--- config.mk ---
export PLATFORM = asap7
export DESIGN_NAME = mem_port_arbiter_flat
export DESIGN_NICKNAME = d
export VERILOG_FILES = /design/src/rtl/mem_port_arbiter_if.sv /design/src/rtl/mem_port_arbiter.sv /design/src/flat_wrapper.sv
export SDC_FILE = /design/constraint.sdc
export NUM_CORES = 1
export LEC_CHECK = 0
export ABC_AREA = 1
export BUFFER_PORTS_ARGS = -buffer_cell BUFx4_ASAP7_75t_R
export CORE_ASPECT_RATIO = 0.9
export CORE_MARGIN = 2.5
export CORE_UTILIZATION = 41
export CORNER = BC
export CTS_CLUSTER_SIZE = 28
export DETAILED_ROUTE_END_ITERATION = 6
export PLACE_DENSITY = 0.69
export SLEW_MARGIN = 25
export SYNTH_ARGS = -nofsm -noshare
export SYNTH_HDL_FRONTEND = slang
export SYNTH_SLANG_ARGS = --single-unit
--- constraint.sdc ---
# times in ps, capacitances in fF
create_clock -name clk -period 265 [get_ports clk]
set_clock_uncertainty 15 [all_clocks]
set_input_delay 39.75 -clock clk [delete_from_list [all_inputs] [get_ports clk]]
set_output_delay 39.75 -clock clk [all_outputs]
set_load 10 [all_outputs]
--- src/rtl/mem_port_arbiter_if.sv ---
// rtl/mem_port_arbiter_if.sv - bus bundle between the CPU ports, the arbiter and physical memory
//
// Purpose: groups the two CPU request ports (A = instruction fetch,
// B = data access) and the single physical memory port into one bundle.
// Modports:
//   slave  - arbiter view: takes CPU requests and pmem_resp/pmem_rdata,
//            drives resp_x/rdata_x and the pmem_* request.
//   master - environment view: the CPU ports and the memory device.
// Signals per CPU port x in {a,b}:
//   read_x, write_x (1), wmask_x (2), address_x (16), wdata_x (16)  -> arbiter
//   resp_x (1), rdata_x (16)                                        <- arbiter
// Physical memory:
//   pmem_read, pmem_write (1), pmem_wmask (2), pmem_address (16),
//   pmem_wdata (16)                                                 <- arbiter
//   pmem_resp (1), pmem_rdata (16)                                  -> arbiter
interface mem_port_arbiter_if;
  logic        read_a;
  logic        write_a;
  logic [1:0]  wmask_a;
  logic [15:0] address_a;
  logic [15:0] wdata_a;
  logic        resp_a;
  logic [15:0] rdata_a;

  logic        read_b;
  logic        write_b;
  logic [1:0]  wmask_b;
  logic [15:0] address_b;
  logic [15:0] wdata_b;
  logic        resp_b;
  logic [15:0] rdata_b;

  logic        pmem_read;
  logic        pmem_write;
  logic [1:0]  pmem_wmask;
  logic [15:0] pmem_address;
  logic [15:0] pmem_wdata;
  logic        pmem_resp;
  logic [15:0] pmem_rdata;

  modport slave (
    input  read_a, write_a, wmask_a, address_a, wdata_a,
    output resp_a, rdata_a,
    input  read_b, write_b, wmask_b, address_b, wdata_b,
    output resp_b, rdata_b,
    output pmem_read, pmem_write, pmem_wmask, pmem_address, pmem_wdata,
    input  pmem_resp, pmem_rdata
  );

  modport master (
    output read_a, write_a, wmask_a, address_a, wdata_a,
    input  resp_a, rdata_a,
    output read_b, write_b, wmask_b, address_b, wdata_b,
    input  resp_b, rdata_b,
    input  pmem_read, pmem_write, pmem_wmask, pmem_address, pmem_wdata,
    output pmem_resp, pmem_rdata
  );
endinterface

--- src/rtl/mem_port_arbiter.sv ---
// rtl/mem_port_arbiter.sv - round-robin two-port to one-port memory arbiter
//
// Purpose: serialises 16-bit read/write requests from CPU port A and port B
// onto one physical memory port, one outstanding transaction at a time,
// and returns a one-cycle resp pulse plus read data to the winning port.
// Ports:
//   clk   - system clock, rising edge
//   reset - synchronous, active-high
//   bus   - mem_port_arbiter_if.slave (CPU ports A/B and physical memory)
module mem_port_arbiter (
  input  logic                  clk,
  input  logic                  reset,
  mem_port_arbiter_if.slave     bus
);

  typedef enum logic [2:0] {
    IDLE    = 3'd0,
    SERVE_A = 3'd1,
    SERVE_B = 3'd2,
    DONE_A  = 3'd3,
    DONE_B  = 3'd4
  } state_t;

  state_t      r_state;
  state_t      w_next_state;

  // r_last_b = 1 means the most recent grant went to port B
  logic        r_last_b;
  logic        r_pmem_read;
  logic        r_pmem_write;
  logic [1:0]  r_pmem_wmask;
  logic [15:0] r_pmem_address;
  logic [15:0] r_pmem_wdata;
  logic [15:0] r_rdata;

  logic        w_req_a;
  logic        w_req_b;
  logic        w_grant_a;
  logic        w_grant_b;
  logic        w_serving;

  logic        w_nxt_last_b;
  logic        w_nxt_pmem_read;
  logic        w_nxt_pmem_write;
  logic [1:0]  w_nxt_pmem_wmask;
  logic [15:0] w_nxt_pmem_address;
  logic [15:0] w_nxt_pmem_wdata;
  logic [15:0] w_nxt_rdata;
  logic        w_resp_a;
  logic        w_resp_b;

  assign w_req_a   = bus.read_a | bus.write_a;
  assign w_req_b   = bus.read_b | bus.write_b;
  assign w_serving = (r_state == SERVE_A) || (r_state == SERVE_B);

  // Grants are only ever issued from IDLE; on a tie the port that did not
  // win last time goes next.
  always_comb begin
    w_grant_a = 1'b0;
    w_grant_b = 1'b0;
    if (r_state == IDLE) begin
      if (w_req_a && w_req_b) begin
        w_grant_a = r_last_b;
        w_grant_b = !r_last_b;
      end else begin
        w_grant_a = w_req_a;
        w_grant_b = w_req_b;
      end
    end
  end

  // State register
  always_ff @(posedge clk) begin
    if (reset) begin
      r_state <= IDLE;
    end else begin
      r_state <= w_next_state;
    end
  end

  // Next-state logic
  always_comb begin
    w_next_state = r_state;
    case (r_state)
      IDLE: begin
        if (w_grant_a) begin
          w_next_state = SERVE_A;
        end else if (w_grant_b) begin
          w_next_state = SERVE_B;
        end
      end
      SERVE_A: if (bus.pmem_resp) w_next_state = DONE_A;
      SERVE_B: if (bus.pmem_resp) w_next_state = DONE_B;
      DONE_A:  w_next_state = IDLE;
      DONE_B:  w_next_state = IDLE;
      default: w_next_state = IDLE;
    endcase
  end

  // Output logic: next values for the registered pmem/rdata outputs and
  // the resp pulses decoded from the DONE states.
  always_comb begin
    w_nxt_last_b       = r_last_b;
    w_nxt_pmem_read    = r_pmem_read;
    w_nxt_pmem_write   = r_pmem_write;
    w_nxt_pmem_wmask   = r_pmem_wmask;
    w_nxt_pmem_address = r_pmem_address;
    w_nxt_pmem_wdata   = r_pmem_wdata;
    w_nxt_rdata        = r_rdata;

    // read+write together is resolved as a write
    if (w_grant_a) begin
      w_nxt_last_b       = 1'b0;
      w_nxt_pmem_read    = bus.read_a & ~bus.write_a;
      w_nxt_pmem_write   = bus.write_a;
      w_nxt_pmem_wmask   = bus.wmask_a;
      w_nxt_pmem_address = bus.address_a;
      w_nxt_pmem_wdata   = bus.wdata_a;
    end else if (w_grant_b) begin
      w_nxt_last_b       = 1'b1;
      w_nxt_pmem_read    = bus.read_b & ~bus.write_b;
      w_nxt_pmem_write   = bus.write_b;
      w_nxt_pmem_wmask   = bus.wmask_b;
      w_nxt_pmem_address = bus.address_b;
      w_nxt_pmem_wdata   = bus.wdata_b;
    end

    if (w_serving && bus.pmem_resp) begin
      w_nxt_pmem_read  = 1'b0;
      w_nxt_pmem_write = 1'b0;
      if (r_pmem_read) begin
        w_nxt_rdata = bus.pmem_rdata;
      end
    end

    w_resp_a = (r_state == DONE_A);
    w_resp_b = (r_state == DONE_B);
  end

  // Datapath registers
  always_ff @(posedge clk) begin
    if (reset) begin
      r_last_b       <= 1'b1;
      r_pmem_read    <= 1'b0;
      r_pmem_write   <= 1'b0;
      r_pmem_wmask   <= 2'b00;
      r_pmem_address <= 16'h0000;
      r_pmem_wdata   <= 16'h0000;
      r_rdata        <= 16'h0000;
    end else begin
      r_last_b       <= w_nxt_last_b;
      r_pmem_read    <= w_nxt_pmem_read;
      r_pmem_write   <= w_nxt_pmem_write;
      r_pmem_wmask   <= w_nxt_pmem_wmask;
      r_pmem_address <= w_nxt_pmem_address;
      r_pmem_wdata   <= w_nxt_pmem_wdata;
      r_rdata        <= w_nxt_rdata;
    end
  end

  assign bus.pmem_read    = r_pmem_read;
  assign bus.pmem_write   = r_pmem_write;
  assign bus.pmem_wmask   = r_pmem_wmask;
  assign bus.pmem_address = r_pmem_address;
  assign bus.pmem_wdata   = r_pmem_wdata;
  assign bus.resp_a       = w_resp_a;
  assign bus.resp_b       = w_resp_b;
  assign bus.rdata_a      = r_rdata;
  assign bus.rdata_b      = r_rdata;

endmodule
--- src/flat_wrapper.sv ---
// flat-port wrapper written by rule: the top's interface ports become plain ports
module mem_port_arbiter_flat 
  (clk, reset, bus_read_a, bus_write_a, bus_wmask_a, bus_address_a, bus_wdata_a, bus_resp_a, bus_rdata_a, bus_read_b, bus_write_b, bus_wmask_b, bus_address_b, bus_wdata_b, bus_resp_b, bus_rdata_b, bus_pmem_read, bus_pmem_write, bus_pmem_wmask, bus_pmem_address, bus_pmem_wdata, bus_pmem_resp, bus_pmem_rdata);
  mem_port_arbiter_if bus_i ();
  input  logic clk;
  input  logic reset;
  input wire logic [$bits(bus_i.read_a)-1:0] bus_read_a;
  input wire logic [$bits(bus_i.write_a)-1:0] bus_write_a;
  input wire logic [$bits(bus_i.wmask_a)-1:0] bus_wmask_a;
  input wire logic [$bits(bus_i.address_a)-1:0] bus_address_a;
  input wire logic [$bits(bus_i.wdata_a)-1:0] bus_wdata_a;
  output wire logic [$bits(bus_i.resp_a)-1:0] bus_resp_a;
  output wire logic [$bits(bus_i.rdata_a)-1:0] bus_rdata_a;
  input wire logic [$bits(bus_i.read_b)-1:0] bus_read_b;
  input wire logic [$bits(bus_i.write_b)-1:0] bus_write_b;
  input wire logic [$bits(bus_i.wmask_b)-1:0] bus_wmask_b;
  input wire logic [$bits(bus_i.address_b)-1:0] bus_address_b;
  input wire logic [$bits(bus_i.wdata_b)-1:0] bus_wdata_b;
  output wire logic [$bits(bus_i.resp_b)-1:0] bus_resp_b;
  output wire logic [$bits(bus_i.rdata_b)-1:0] bus_rdata_b;
  output wire logic [$bits(bus_i.pmem_read)-1:0] bus_pmem_read;
  output wire logic [$bits(bus_i.pmem_write)-1:0] bus_pmem_write;
  output wire logic [$bits(bus_i.pmem_wmask)-1:0] bus_pmem_wmask;
  output wire logic [$bits(bus_i.pmem_address)-1:0] bus_pmem_address;
  output wire logic [$bits(bus_i.pmem_wdata)-1:0] bus_pmem_wdata;
  input wire logic [$bits(bus_i.pmem_resp)-1:0] bus_pmem_resp;
  input wire logic [$bits(bus_i.pmem_rdata)-1:0] bus_pmem_rdata;
  assign bus_i.read_a = bus_read_a;
  assign bus_i.write_a = bus_write_a;
  assign bus_i.wmask_a = bus_wmask_a;
  assign bus_i.address_a = bus_address_a;
  assign bus_i.wdata_a = bus_wdata_a;
  assign bus_resp_a = bus_i.resp_a;
  assign bus_rdata_a = bus_i.rdata_a;
  assign bus_i.read_b = bus_read_b;
  assign bus_i.write_b = bus_write_b;
  assign bus_i.wmask_b = bus_wmask_b;
  assign bus_i.address_b = bus_address_b;
  assign bus_i.wdata_b = bus_wdata_b;
  assign bus_resp_b = bus_i.resp_b;
  assign bus_rdata_b = bus_i.rdata_b;
  assign bus_pmem_read = bus_i.pmem_read;
  assign bus_pmem_write = bus_i.pmem_write;
  assign bus_pmem_wmask = bus_i.pmem_wmask;
  assign bus_pmem_address = bus_i.pmem_address;
  assign bus_pmem_wdata = bus_i.pmem_wdata;
  assign bus_i.pmem_resp = bus_pmem_resp;
  assign bus_i.pmem_rdata = bus_pmem_rdata;
  mem_port_arbiter u_core (.clk(clk), .reset(reset), .bus(bus_i));
endmodule
==> impl_metrics.csv, run 1 <==
group,metric,value,unit
run_status,status,"finished, final reports clean",
synthesis,synth_comb_area_leader,"compound AO/OA/AOI/OAI gates",
placed_design,numPortBuffers,160,
detailed_routing,drtPass1Iterations,4,
final_layout,area_growth_syn_to_layout,32.6,%
placed_design,dp_slack,31.6,ps
die,die_w,17.2,um
detailed_routing,drc,0,
setup_path,criticalPathCategory,"reg2out",
pwr,p_per_area,24700,mW/mm^2
setup_path,path_cells,"INVx1 > AND3x1 > BUFx4",
detailed_routing,wl_m2,547,um
clocking,clk_latency,45,ps
clocking,cts_tree,"built",
detailed_routing,drt_iter0_markers,47,
setup_path,cpMaxStageDelayCell,"DFFHQNx1",
pwr,power,1.81,mW
synthesis,synthCells,492,
synthesis,ys_seq_area_share,29.5,%
timing,hold_viol,0,
clocking,clock-root-buffer,"BUFx4",
grt,grt_pass1_vias,4216,
die,core,131,um^2
timing,period_share,86.0,%
pwr,ir_drop,6.05,mV
synthesis,netlist_area,55.3,um^2
timing,setup_viol,0,
setup_path,start_kind,"flop",
detailed_routing,detail-route-antenna-nets,0,
final_layout,nNetsFinal,736,
final_layout,drive_gt1_share,34.4,%
synthesis,ys_types,21,
synthesis,yosysTopAreaCell,"DFFHQNx1",
setup_path,critPathTopFamily,"flip-flops",
synthesis,synth_xor_area_share,0,%
pwr,p_leak,42.3,nW
timing,timing.final.crit_period,228,ps
timing,fin_ws,37.1,ps
placed_design,place_hpwl,1.22,mm
timing,max-slew-margin-rel,65.9,%
synthesis,synthTopCellsByCount,"131 x INVx1, 73 x AOI21x1, 56 x DFFHQNx1",
synthesis,synth_compound_area_share,27.5,%
synthesis,syn_avg_cell_area,0.112,um^2
timing,maxSlewViolCount,0,
detailed_routing,wire_per_inst,2.08,um
synthesis,yosys_warnings,1,
clocking,postCtsSetupBuffers,0,
synthesis,async_flop_share,0,%
setup_path,end_kind,"primary output",
clocking,cts_made_buffers,5,
clocking,cts_buffer_depth,2,
final_layout,diodes,0,
synthesis,ys_seq_elements,56,
setup_path,slowest_delay,55,ps
min_path,hp-class,"in2reg",
setup_path,arrival,173,ps
synthesis,post_synth_and_or_nand_nor_area_fraction,25.0,%
synthesis,synth_top_area_share,29.5,%
placed_design,place.gp.congestion,0.548,
timing,setup_tns,0,ps
synthesis,synth_fa_ha_area_share,0,%
grt,track_usage,6.52,%
detailed_routing,vias,4296,
setup_path,cp_max_fo,5,
setup_path,worstPathBufferInverterCount,2,
detailed_routing,drt_wl_total,1.51,mm
detailed_routing,wl_m4,233,um
detailed_routing,viasPerCell,5.92,
grt,grt_overflow,0,
timing,rsz0062_at_grt,"no",
detailed_routing,route.m3.wl,588,um
synthesis,syn_nets,583,
timing,worst_slew_pin_slew,109,ps
die,rows,40,
synthesis,synth.area.top_cells,"DFFHQNx1 30%, AOI21x1 15%, OAI21x1 11%",
clocking,cts_max_level,2,
synthesis,yosysMostFrequentCell,"INVx1",
die,die-area,276,um^2
die,initial_utilization,42.1,%
synthesis,synthFlopType,"DFFHQNx1",
grt,grt_pass1_wl,2.30,mm
grt,grt_max_degree,36,
die,io_pins,161,
job,timing.max_cap.violations,0,
die,die_h,16.0,um
clocking,cts_sinks,56,
timing,fmax,4.39,GHz
clocking,cts.repair.resized,0,
setup_path,required,210,ps
clocking,clkTransAtPathRegs,24,ps
## power breakdown
part,switching [mW],total [mW],internal (mW)
logic,0.772,1.16,0.383
clock network,0.106,0.184,0.0782
registers,0.0291,0.472,0.443
## logic make-up (layout without fill, tap and decap cells)
logic type      after synthesis  count (layout)
compound gates              131             131
flops                        56              56
simple gates                128             128
buf+inv                     177             331
## worst paths after layout
path                                          start                                endpoint  slack, ps  depth (start not counted)
max                  u_core.r_state[0]$_SDFFE_PP0P_                              bus_resp_a         37                          3
min                                           reset   u_core.bus.pmem_wdata[6]$_SDFFE_PP0P_          4                          3
max reg2reg          u_core.r_state[0]$_SDFFE_PP0P_   u_core.bus.pmem_wmask[0]$_SDFFE_PP0P_         41                          5
min reg2reg  u_core.bus.pmem_wdata[15]$_SDFFE_PP0P_  u_core.bus.pmem_wdata[15]$_SDFFE_PP0P_         34                          3
## state kept, by name, summed over array words and instances, names as in the netlist
name and flops:
u_core.bus.pmem_address 16, u_core.bus.pmem_wdata 16, u_core.bus.rdata_a 16, u_core.r_state 3, u_core.bus.pmem_wmask 2, u_core.bus.pmem_read 1
u_core.bus.pmem_write 1, u_core.r_last_b 1
## cell usage in the layout, fill, tap and decap left out
cell type / n
BUFx2: 20
BUFx4: 165
INVx5: 1
INVx3: 1
OR4x1: 1
DFFHQNx1: 56
INVx1: 131
OA21x2: 2
NOR2x1: 25
AND2x2: 17
AOI21x1: 73
AND3x1: 4
BUFx12: 1
NAND2x1: 45
OA211x2: 1
OAI21x1: 54
NAND2x2: 2
BUFx6f: 2
AO21x1: 1
NAND3x1: 1
BUFx3: 10
NOR3x1: 33
## layout make-up
type	instances	area [um^2]
sequential	56	16.3
inverter	132	5.83
multi-input combinational	259	29.0
timing repair buffer	191	18.9
clock inverter	1	0.0729
tap	80	2.33
fill	708	57.9
clock buffer	7	0.816
## routing by layer
metal / global-route usage, % / part of all wire (%) / up-vias
M3: 10.7 / 39 / 268
M2: 13.0 / 36 / 2161
M5: 3.73 / 9.3 / 0
M7: 0 / 0 / -
M1: - / - / 1776
M6: 0 / 0 / 0
M4: 5.13 / 15 / 91
## stage by stage
| step | util [%] | cells | cell area (um^2) | hold WS (ps) |
|---|---|---|---|---|
| after floorplan | - | 492 | 55.3 | 27.7 |
| after global placement | 54.1 | 699 | 71.0 | 33.1 |
| after detailed placement | 54.1 | 699 | 71.0 | 33.0 |
| after CTS | 55.8 | 725 | 73.2 | 0.0605 |
| after global routing | 55.9 | 726 | 73.3 | 2.62 |
| final | 55.9 | 726 | 73.3 | 4.46 |
## worst min-delay path, cell delays in order
cell     delay [ps]
BUFx2            10
BUFx4            21
AOI21x1           7
## timing repair
| item | 4_1_cts | 5_1_grt |
|---|---|---|
| hold endpoints to repair | 22 | 1 |
| setup endpoints to repair | 0 | 0 |
| hold buffers | 18 | 1 |
Note: power is estimated with default switching activity, not from simulation.
==> inputs of run 2 (changes only) <==
--- a/config.mk
+++ b/config.mk
@@ -5,7 +5,6 @@
 export SDC_FILE = /design/constraint.sdc
 export NUM_CORES = 1
 export LEC_CHECK = 0
-export ABC_AREA = 1
 export BUFFER_PORTS_ARGS = -buffer_cell BUFx4_ASAP7_75t_R
 export CORE_ASPECT_RATIO = 0.9
 export CORE_MARGIN = 2.5
@@ -13,7 +12,7 @@
 export CORNER = BC
 export CTS_CLUSTER_SIZE = 28
 export DETAILED_ROUTE_END_ITERATION = 6
-export PLACE_DENSITY = 0.69
+export PLACE_DENSITY = 0.73
 export SLEW_MARGIN = 25
 export SYNTH_ARGS = -nofsm -noshare
 export SYNTH_HDL_FRONTEND = slang
==> impl_metrics.csv, run 2 <==
group,metric,value,unit
job,timing.max_cap.violations,0,
die,die_w,15.5,um
clocking,cts_made_buffers,5,
timing,max-slew-margin-rel,63.5,%
synthesis,async_flop_share,0,%
final_layout,fillCellCount,539,
detailed_routing,wire_per_inst,2.33,um
detailed_routing,drtPass1Iterations,3,
run_status,status,"finished, final reports clean",
detailed_routing,viasPerCell,6.27,
grt,track_usage,6.40,%
synthesis,syn_avg_cell_area,0.125,um^2
detailed_routing,drc,0,
placed_design,place_hpwl,1.01,mm
final_layout,finalInstanceArea,57.0,um^2
die,die-area,224,um^2
timing,worst_slew_pin_slew,117,ps
setup_path,start_kind,"flop",
synthesis,syn_nets,416,
clocking,cts_sinks,56,
pwr,ir_drop,14.9,mV
clocking,clock-root-buffer,"BUFx2",
timing,hold_viol,0,
min_path,hp-class,"in2reg",
timing,fin_ws,25.6,ps
synthesis,ys_seq_elements,56,
synthesis,yosys_warnings,1,
synthesis,netlist_area,40.7,um^2
clocking,clkTransAtPathRegs,38,ps
synthesis,synthCells,325,
grt,grt_overflow,0,
setup_path,arrival,266,ps
timing,setup_tns,0,ps
grt,grt_max_degree,37,
synthesis,ys_types,30,
placed_design,dp_slack,32.5,ps
final_layout,multi_input_area,18.3,um^2
setup_path,r2r_start,"u_core.r_state[0]$_SDFFE_PP0P_",
final_layout,final_common_cell,"BUFx4",
min_path,whs_endpoint,"u_core.bus.pmem_wdata[9]$_SDFFE_PP0P_",
timing,timing.final.crit_period,239,ps
setup_path,rr_worst_depth,4,
synthesis,synth_top_area_share,40.2,%
timing,fmax,4.18,GHz
setup_path,end_kind,"flop",
clocking,cts_max_level,2,
clocking,cts_buffer_depth,2,
synthesis,yosysTopAreaCell,"DFFHQNx1",
synthesis,synthFlopType,"DFFHQNx1",
detailed_routing,detail-route-antenna-nets,0,
clocking,cts_tree,"built",
final_layout,register_area,16.3,um^2
final_layout,final_util,59.6,%
synthesis,ys_seq_area_share,40.2,%
die,core,95.7,um^2
final_layout,area_growth_syn_to_layout,40.2,%
placed_design,place.gp.congestion,0.526,
final_layout,drive_gt1_share,51.4,%
placed_design,numPortBuffers,160,
die,die_h,14.4,um
timing,setup_viol,0,
final_layout,final_cell_mix,"160 x BUFx4, 59 x INVx1, 56 x DFFHQNx1",
pwr,p_leak,35.7,nW
min_path,hold_depth,2,
setup_path,reg2reg_to,"u_core.bus.pmem_address[10]$_SDFFE_PP0P_",
synthesis,synth.area.top_cells,"DFFHQNx1 40%, OA211x2 14%, AOI21x1 9.8%",
die,initial_utilization,42.5,%
timing,period_share,90.4,%
setup_path,r2r_slack,26,ps
setup_path,required,292,ps
detailed_routing,drt_iter0_markers,134,
timing,maxSlewViolCount,0,
detailed_routing,drt_wl_total,1.23,mm
final_layout,nNetsFinal,549,
detailed_routing,vias,3306,
min_path,hold_start,"bus_wdata_a[9]",
final_layout,diodes,0,
die,rows,34,
grt,grt_pass1_wl,1.84,mm
timing,rsz0062_at_grt,"no",
grt,grt_pass1_vias,3293,
pwr,p_per_area,40300,mW/mm^2
placed_design,place_area,56.2,um^2
timing,fin_hold_ws,2.91,ps
synthesis,synthTopCellsByCount,"59 x INVx1, 56 x DFFHQNx1, 50 x OA211x2",
clocking,clk_latency,43,ps
synthesis,yosysMostFrequentCell,"INVx1",
die,io_pins,161,
setup_path,criticalPathCategory,"reg2reg",
setup_path,cp_max_fo,36,
run 2: timing repair:
action | 4_1_cts | 5_1_grt
resized for setup | 0 | 0
hold buffers | 0 | 1
setup buffers | 0 | 0
endpoints found under the hold margin | 0 | 1
run 2: logic make-up (layout without fill, tap and decap cells):
logic type	count (synthesis)	in the layout	share of synthesized area [%]
AO/OA/AOI/OAI	93	93	26.5
XOR/XNOR	1	1	0.430
buffers and inverters	100	234	14.9
flip-flops	56	56	40.2
AND/OR/NAND/NOR	75	75	18.0
run 2: how the worst max path moves through the flow:
stage          slack (ps)  depth (start not counted)                                       end                            from
2_1_floorplan          78                          6       u_core.bus.rdata_a[10]$_SDFFE_PP0P_  u_core.r_state[1]$_SDFFE_PP0P_
3_3_place_gp           34                          4  u_core.bus.pmem_address[12]$_SDFFE_PP0P_  u_core.r_state[0]$_SDFFE_PP0P_
3_5_place_dp           32                          4  u_core.bus.pmem_address[12]$_SDFFE_PP0P_  u_core.r_state[0]$_SDFFE_PP0P_
4_1_cts                30                          4            u_core.r_state[1]$_SDFFE_PP0P_  u_core.r_state[0]$_SDFFE_PP0P_
5_1_grt                21                          5   u_core.bus.pmem_address[8]$_SDFFE_PP0P_  u_core.r_state[0]$_SDFFE_PP0P_
6_report               26                          4  u_core.bus.pmem_address[10]$_SDFFE_PP0P_  u_core.r_state[0]$_SDFFE_PP0P_
run 2: critical path: stages (launching register included):
cell and delay (ps):
DFFHQNx1 70, NAND3x2 35, NOR3x2 43, OR3x1 31, OA211x2 26
run 2: per-layer routing:
| layer | routed length [um] | vias up | track usage [%] |
|---|---|---|---|
| M1 | - | 1342 | - |
| M2 | 394 | 1613 | 11.1 |
| M3 | 441 | 256 | 9.72 |
| M4 | 240 | 93 | 6.88 |
| M5 | 152 | 2 | 4.72 |
| M6 | 0 | 0 | 0 |
| M7 | 0 | - | 0 |
run 2: stage by stage:
stage                     power (mW)  cells
after floorplan                 1.86    325
after global placement          2.15    518
after detailed placement        2.16    518
after CTS                       2.31    526
after global routing            2.37    527
final                           2.30    527
run 2: area by class of cell:
class | instances | area share [%]
multi-input cells | 169 | 32.1
well taps | 68 | 3.48
flip-flops and latches | 56 | 28.6
clock inverters | 1 | 0.128
inverters | 59 | 4.53
clock buffers | 7 | 1.18
repair buffers | 167 | 30.0
run 2: power by group:
part | switching [mW] | internal [mW] | total, mW | leakage [nW]
combinational | 0.882 | 0.586 | 1.47 | 26.1
clock | 0.101 | 0.0589 | 0.160 | 0.538
sequential | 0.113 | 0.556 | 0.669 | 9.03
total | 1.10 | 1.20 | 2.30 | 35.7
==> inputs of run 3 (changes only) <==
--- a/config.mk
+++ b/config.mk
@@ -6,13 +6,14 @@
 export NUM_CORES = 1
 export LEC_CHECK = 0
 export BUFFER_PORTS_ARGS = -buffer_cell BUFx4_ASAP7_75t_R
-export CORE_ASPECT_RATIO = 0.9
+export CORE_ASPECT_RATIO = 0.8
 export CORE_MARGIN = 2.5
 export CORE_UTILIZATION = 41
 export CORNER = BC
 export CTS_CLUSTER_SIZE = 28
 export DETAILED_ROUTE_END_ITERATION = 6
 export PLACE_DENSITY = 0.73
+export SKIP_LAST_GASP = 1
 export SLEW_MARGIN = 25
 export SYNTH_ARGS = -nofsm -noshare
 export SYNTH_HDL_FRONTEND = slang
==> impl_metrics.csv, run 3 (synthesized netlist as in run 2, its figures left out) <==
group,metric,value,unit
run_status,status,"finished, final reports clean",
min_path,hp-class,"in2reg",
clocking,clock-root-buffer,"BUFx4",
pwr,ir_drop,12.7,mV
setup_path,required,294,ps
setup_path,r2r_start,"u_core.r_state[0]$_SDFFE_PP0P_",
timing,maxSlewViolCount,0,
clocking,cts_max_level,2,
clocking,cts_hold_buffers,0,
detailed_routing,drc,0,
setup_path,critPathLaunch,"u_core.r_state[0]$_SDFFE_PP0P_",
detailed_routing,drt_wl_total,1.23,mm
clocking,cts_made_buffers,5,
clocking,clk_latency,44,ps
timing,setup_viol,0,
grt,track_usage,6.43,%
timing,timing.final.crit_period,235,ps
clocking,cts.repair.resized,0,
job,timing.max_cap.violations,0,
detailed_routing,detail-route-antenna-nets,0,
setup_path,end_kind,"flop",
setup_path,cp_max_fo,36,
final_layout,fillCellCount,526,
detailed_routing,drtPass1Iterations,4,
die,initial_utilization,42.5,%
detailed_routing,drt_iter0_markers,169,
clocking,clkTransAtPathRegs,23,ps
die,core,95.6,um^2
timing,hold_viol,0,
final_layout,final_common_cell,"BUFx4",
setup_path,criticalPathCategory,"reg2reg",
clocking,cts_buffer_depth,2,
pwr,p_per_area,40500,mW/mm^2
grt,grt_max_degree,46,
detailed_routing,wire_per_inst,2.36,um
timing,rsz0062_at_grt,"no",
setup_path,reg2reg_to,"u_core.bus.pmem_address[6]$_SDFFE_PP0P_",
placed_design,dp_slack,32.6,ps
grt,grt_pass1_vias,3327,
clocking,postCtsSetupBuffers,0,
clocking,cts_sinks,56,
setup_path,rr_worst_depth,4,
final_layout,area_growth_syn_to_layout,39.3,%
min_path,hold_depth,2,
die,die-area,224,um^2
min_path,hold_start,"bus_address_a[4]",
timing,fin_ws,29.7,ps
timing,max-slew-margin-rel,62.6,%
die,rows,32,
grt,grt_pass1_wl,1.82,mm
die,die_w,16.1,um
final_layout,nNetsFinal,547,
final_layout,final_cell_mix,"165 x BUFx4, 59 x INVx1, 56 x DFFHQNx1",
timing,setup_tns,0,ps
min_path,whs_endpoint,"u_core.bus.pmem_address[4]$_SDFFE_PP0P_",
final_layout,drive_gt1_share,51.2,%
placed_design,place.gp.congestion,0.550,
detailed_routing,vias,3347,
setup_path,start_kind,"flop",
placed_design,place_hpwl,1.01,mm
pwr,p_leak,35.4,nW
grt,grt_overflow,0,
die,die_h,13.9,um
timing,worst_slew_pin_slew,120,ps
detailed_routing,viasPerCell,6.42,
setup_path,arrival,264,ps
timing,fmax,4.25,GHz
setup_path,r2r_slack,30,ps
timing,period_share,88.8,%
placed_design,numPortBuffers,160,
die,io_pins,161,
final_layout,diodes,0,
clocking,cts_tree,"built",
-- run 3: changes by cell type in the layout (fill, tap and decap cells not counted), sizes merged --
| cell | change |
|---|---|
| BUF | -1 |
| INV | -1 |
-- run 3: final cells by class --
type | instances | area [um^2] | share of cell area [%]
Tap cell | 64 | 1.87 | 3.29
Sequential cell | 56 | 16.3 | 28.8
Inverter | 59 | 2.58 | 4.55
Multi-Input combinational cell | 169 | 18.3 | 32.3
Clock buffer | 8 | 0.773 | 1.36
Timing Repair Buffer | 165 | 16.8 | 29.7
-- run 3: worst max-delay path: stages, from the launching register on --
cell,delay [ps]
DFFHQNx1,68
NAND3x2,35
NOR3x2,39
OR3x1,31
OA211x2,25
-- run 3: worst max path at each step --
| stage | cells past startpoint | end |
|---|---|---|
| after global routing | 4 | u_core.bus.pmem_address[8]$_SDFFE_PP0P_ |
| after detailed placement | 4 | u_core.bus.pmem_address[12]$_SDFFE_PP0P_ |
| final | 4 | u_core.bus.pmem_address[6]$_SDFFE_PP0P_ |
| after global placement | 4 | u_core.bus.pmem_address[12]$_SDFFE_PP0P_ |
| after CTS | 4 | u_core.r_state[1]$_SDFFE_PP0P_ |
| after floorplan | 6 | u_core.bus.rdata_a[10]$_SDFFE_PP0P_ |
-- run 3: power breakdown --
part | internal [mW] | switching (mW)
clock network | 0.0644 | 0.0980
logic | 0.582 | 0.878
registers | 0.555 | 0.115
-- run 3: routing by layer --
metal  vias to the layer above  part of all wire, %  wire [um]  global-route usage [%]
M7                           -                    0          0                       0
M3                         234                   32        391                    8.54
M2                        1702                   36        442                    12.4
M1                        1337                    -          -                       -
M4                          72                   22        272                    7.66
M5                           2                  9.9        122                    4.10
M6                           0                    0          0                       0
-- run 3: per-stage QoR --
step | hold WS, ps | cells | total power, mW | instance area, um^2 | util [%]
after floorplan | 30.4 | 325 | 1.86 | 40.7 | -
after global routing | 0.984 | 521 | 2.37 | 56.7 | 59.2
after CTS | 2.75 | 521 | 2.31 | 56.7 | 59.2
after detailed placement | 41.4 | 513 | 2.16 | 55.9 | 58.4
after global placement | 41.3 | 513 | 2.15 | 55.9 | 58.4
final | 3.26 | 521 | 2.29 | 56.7 | 59.2
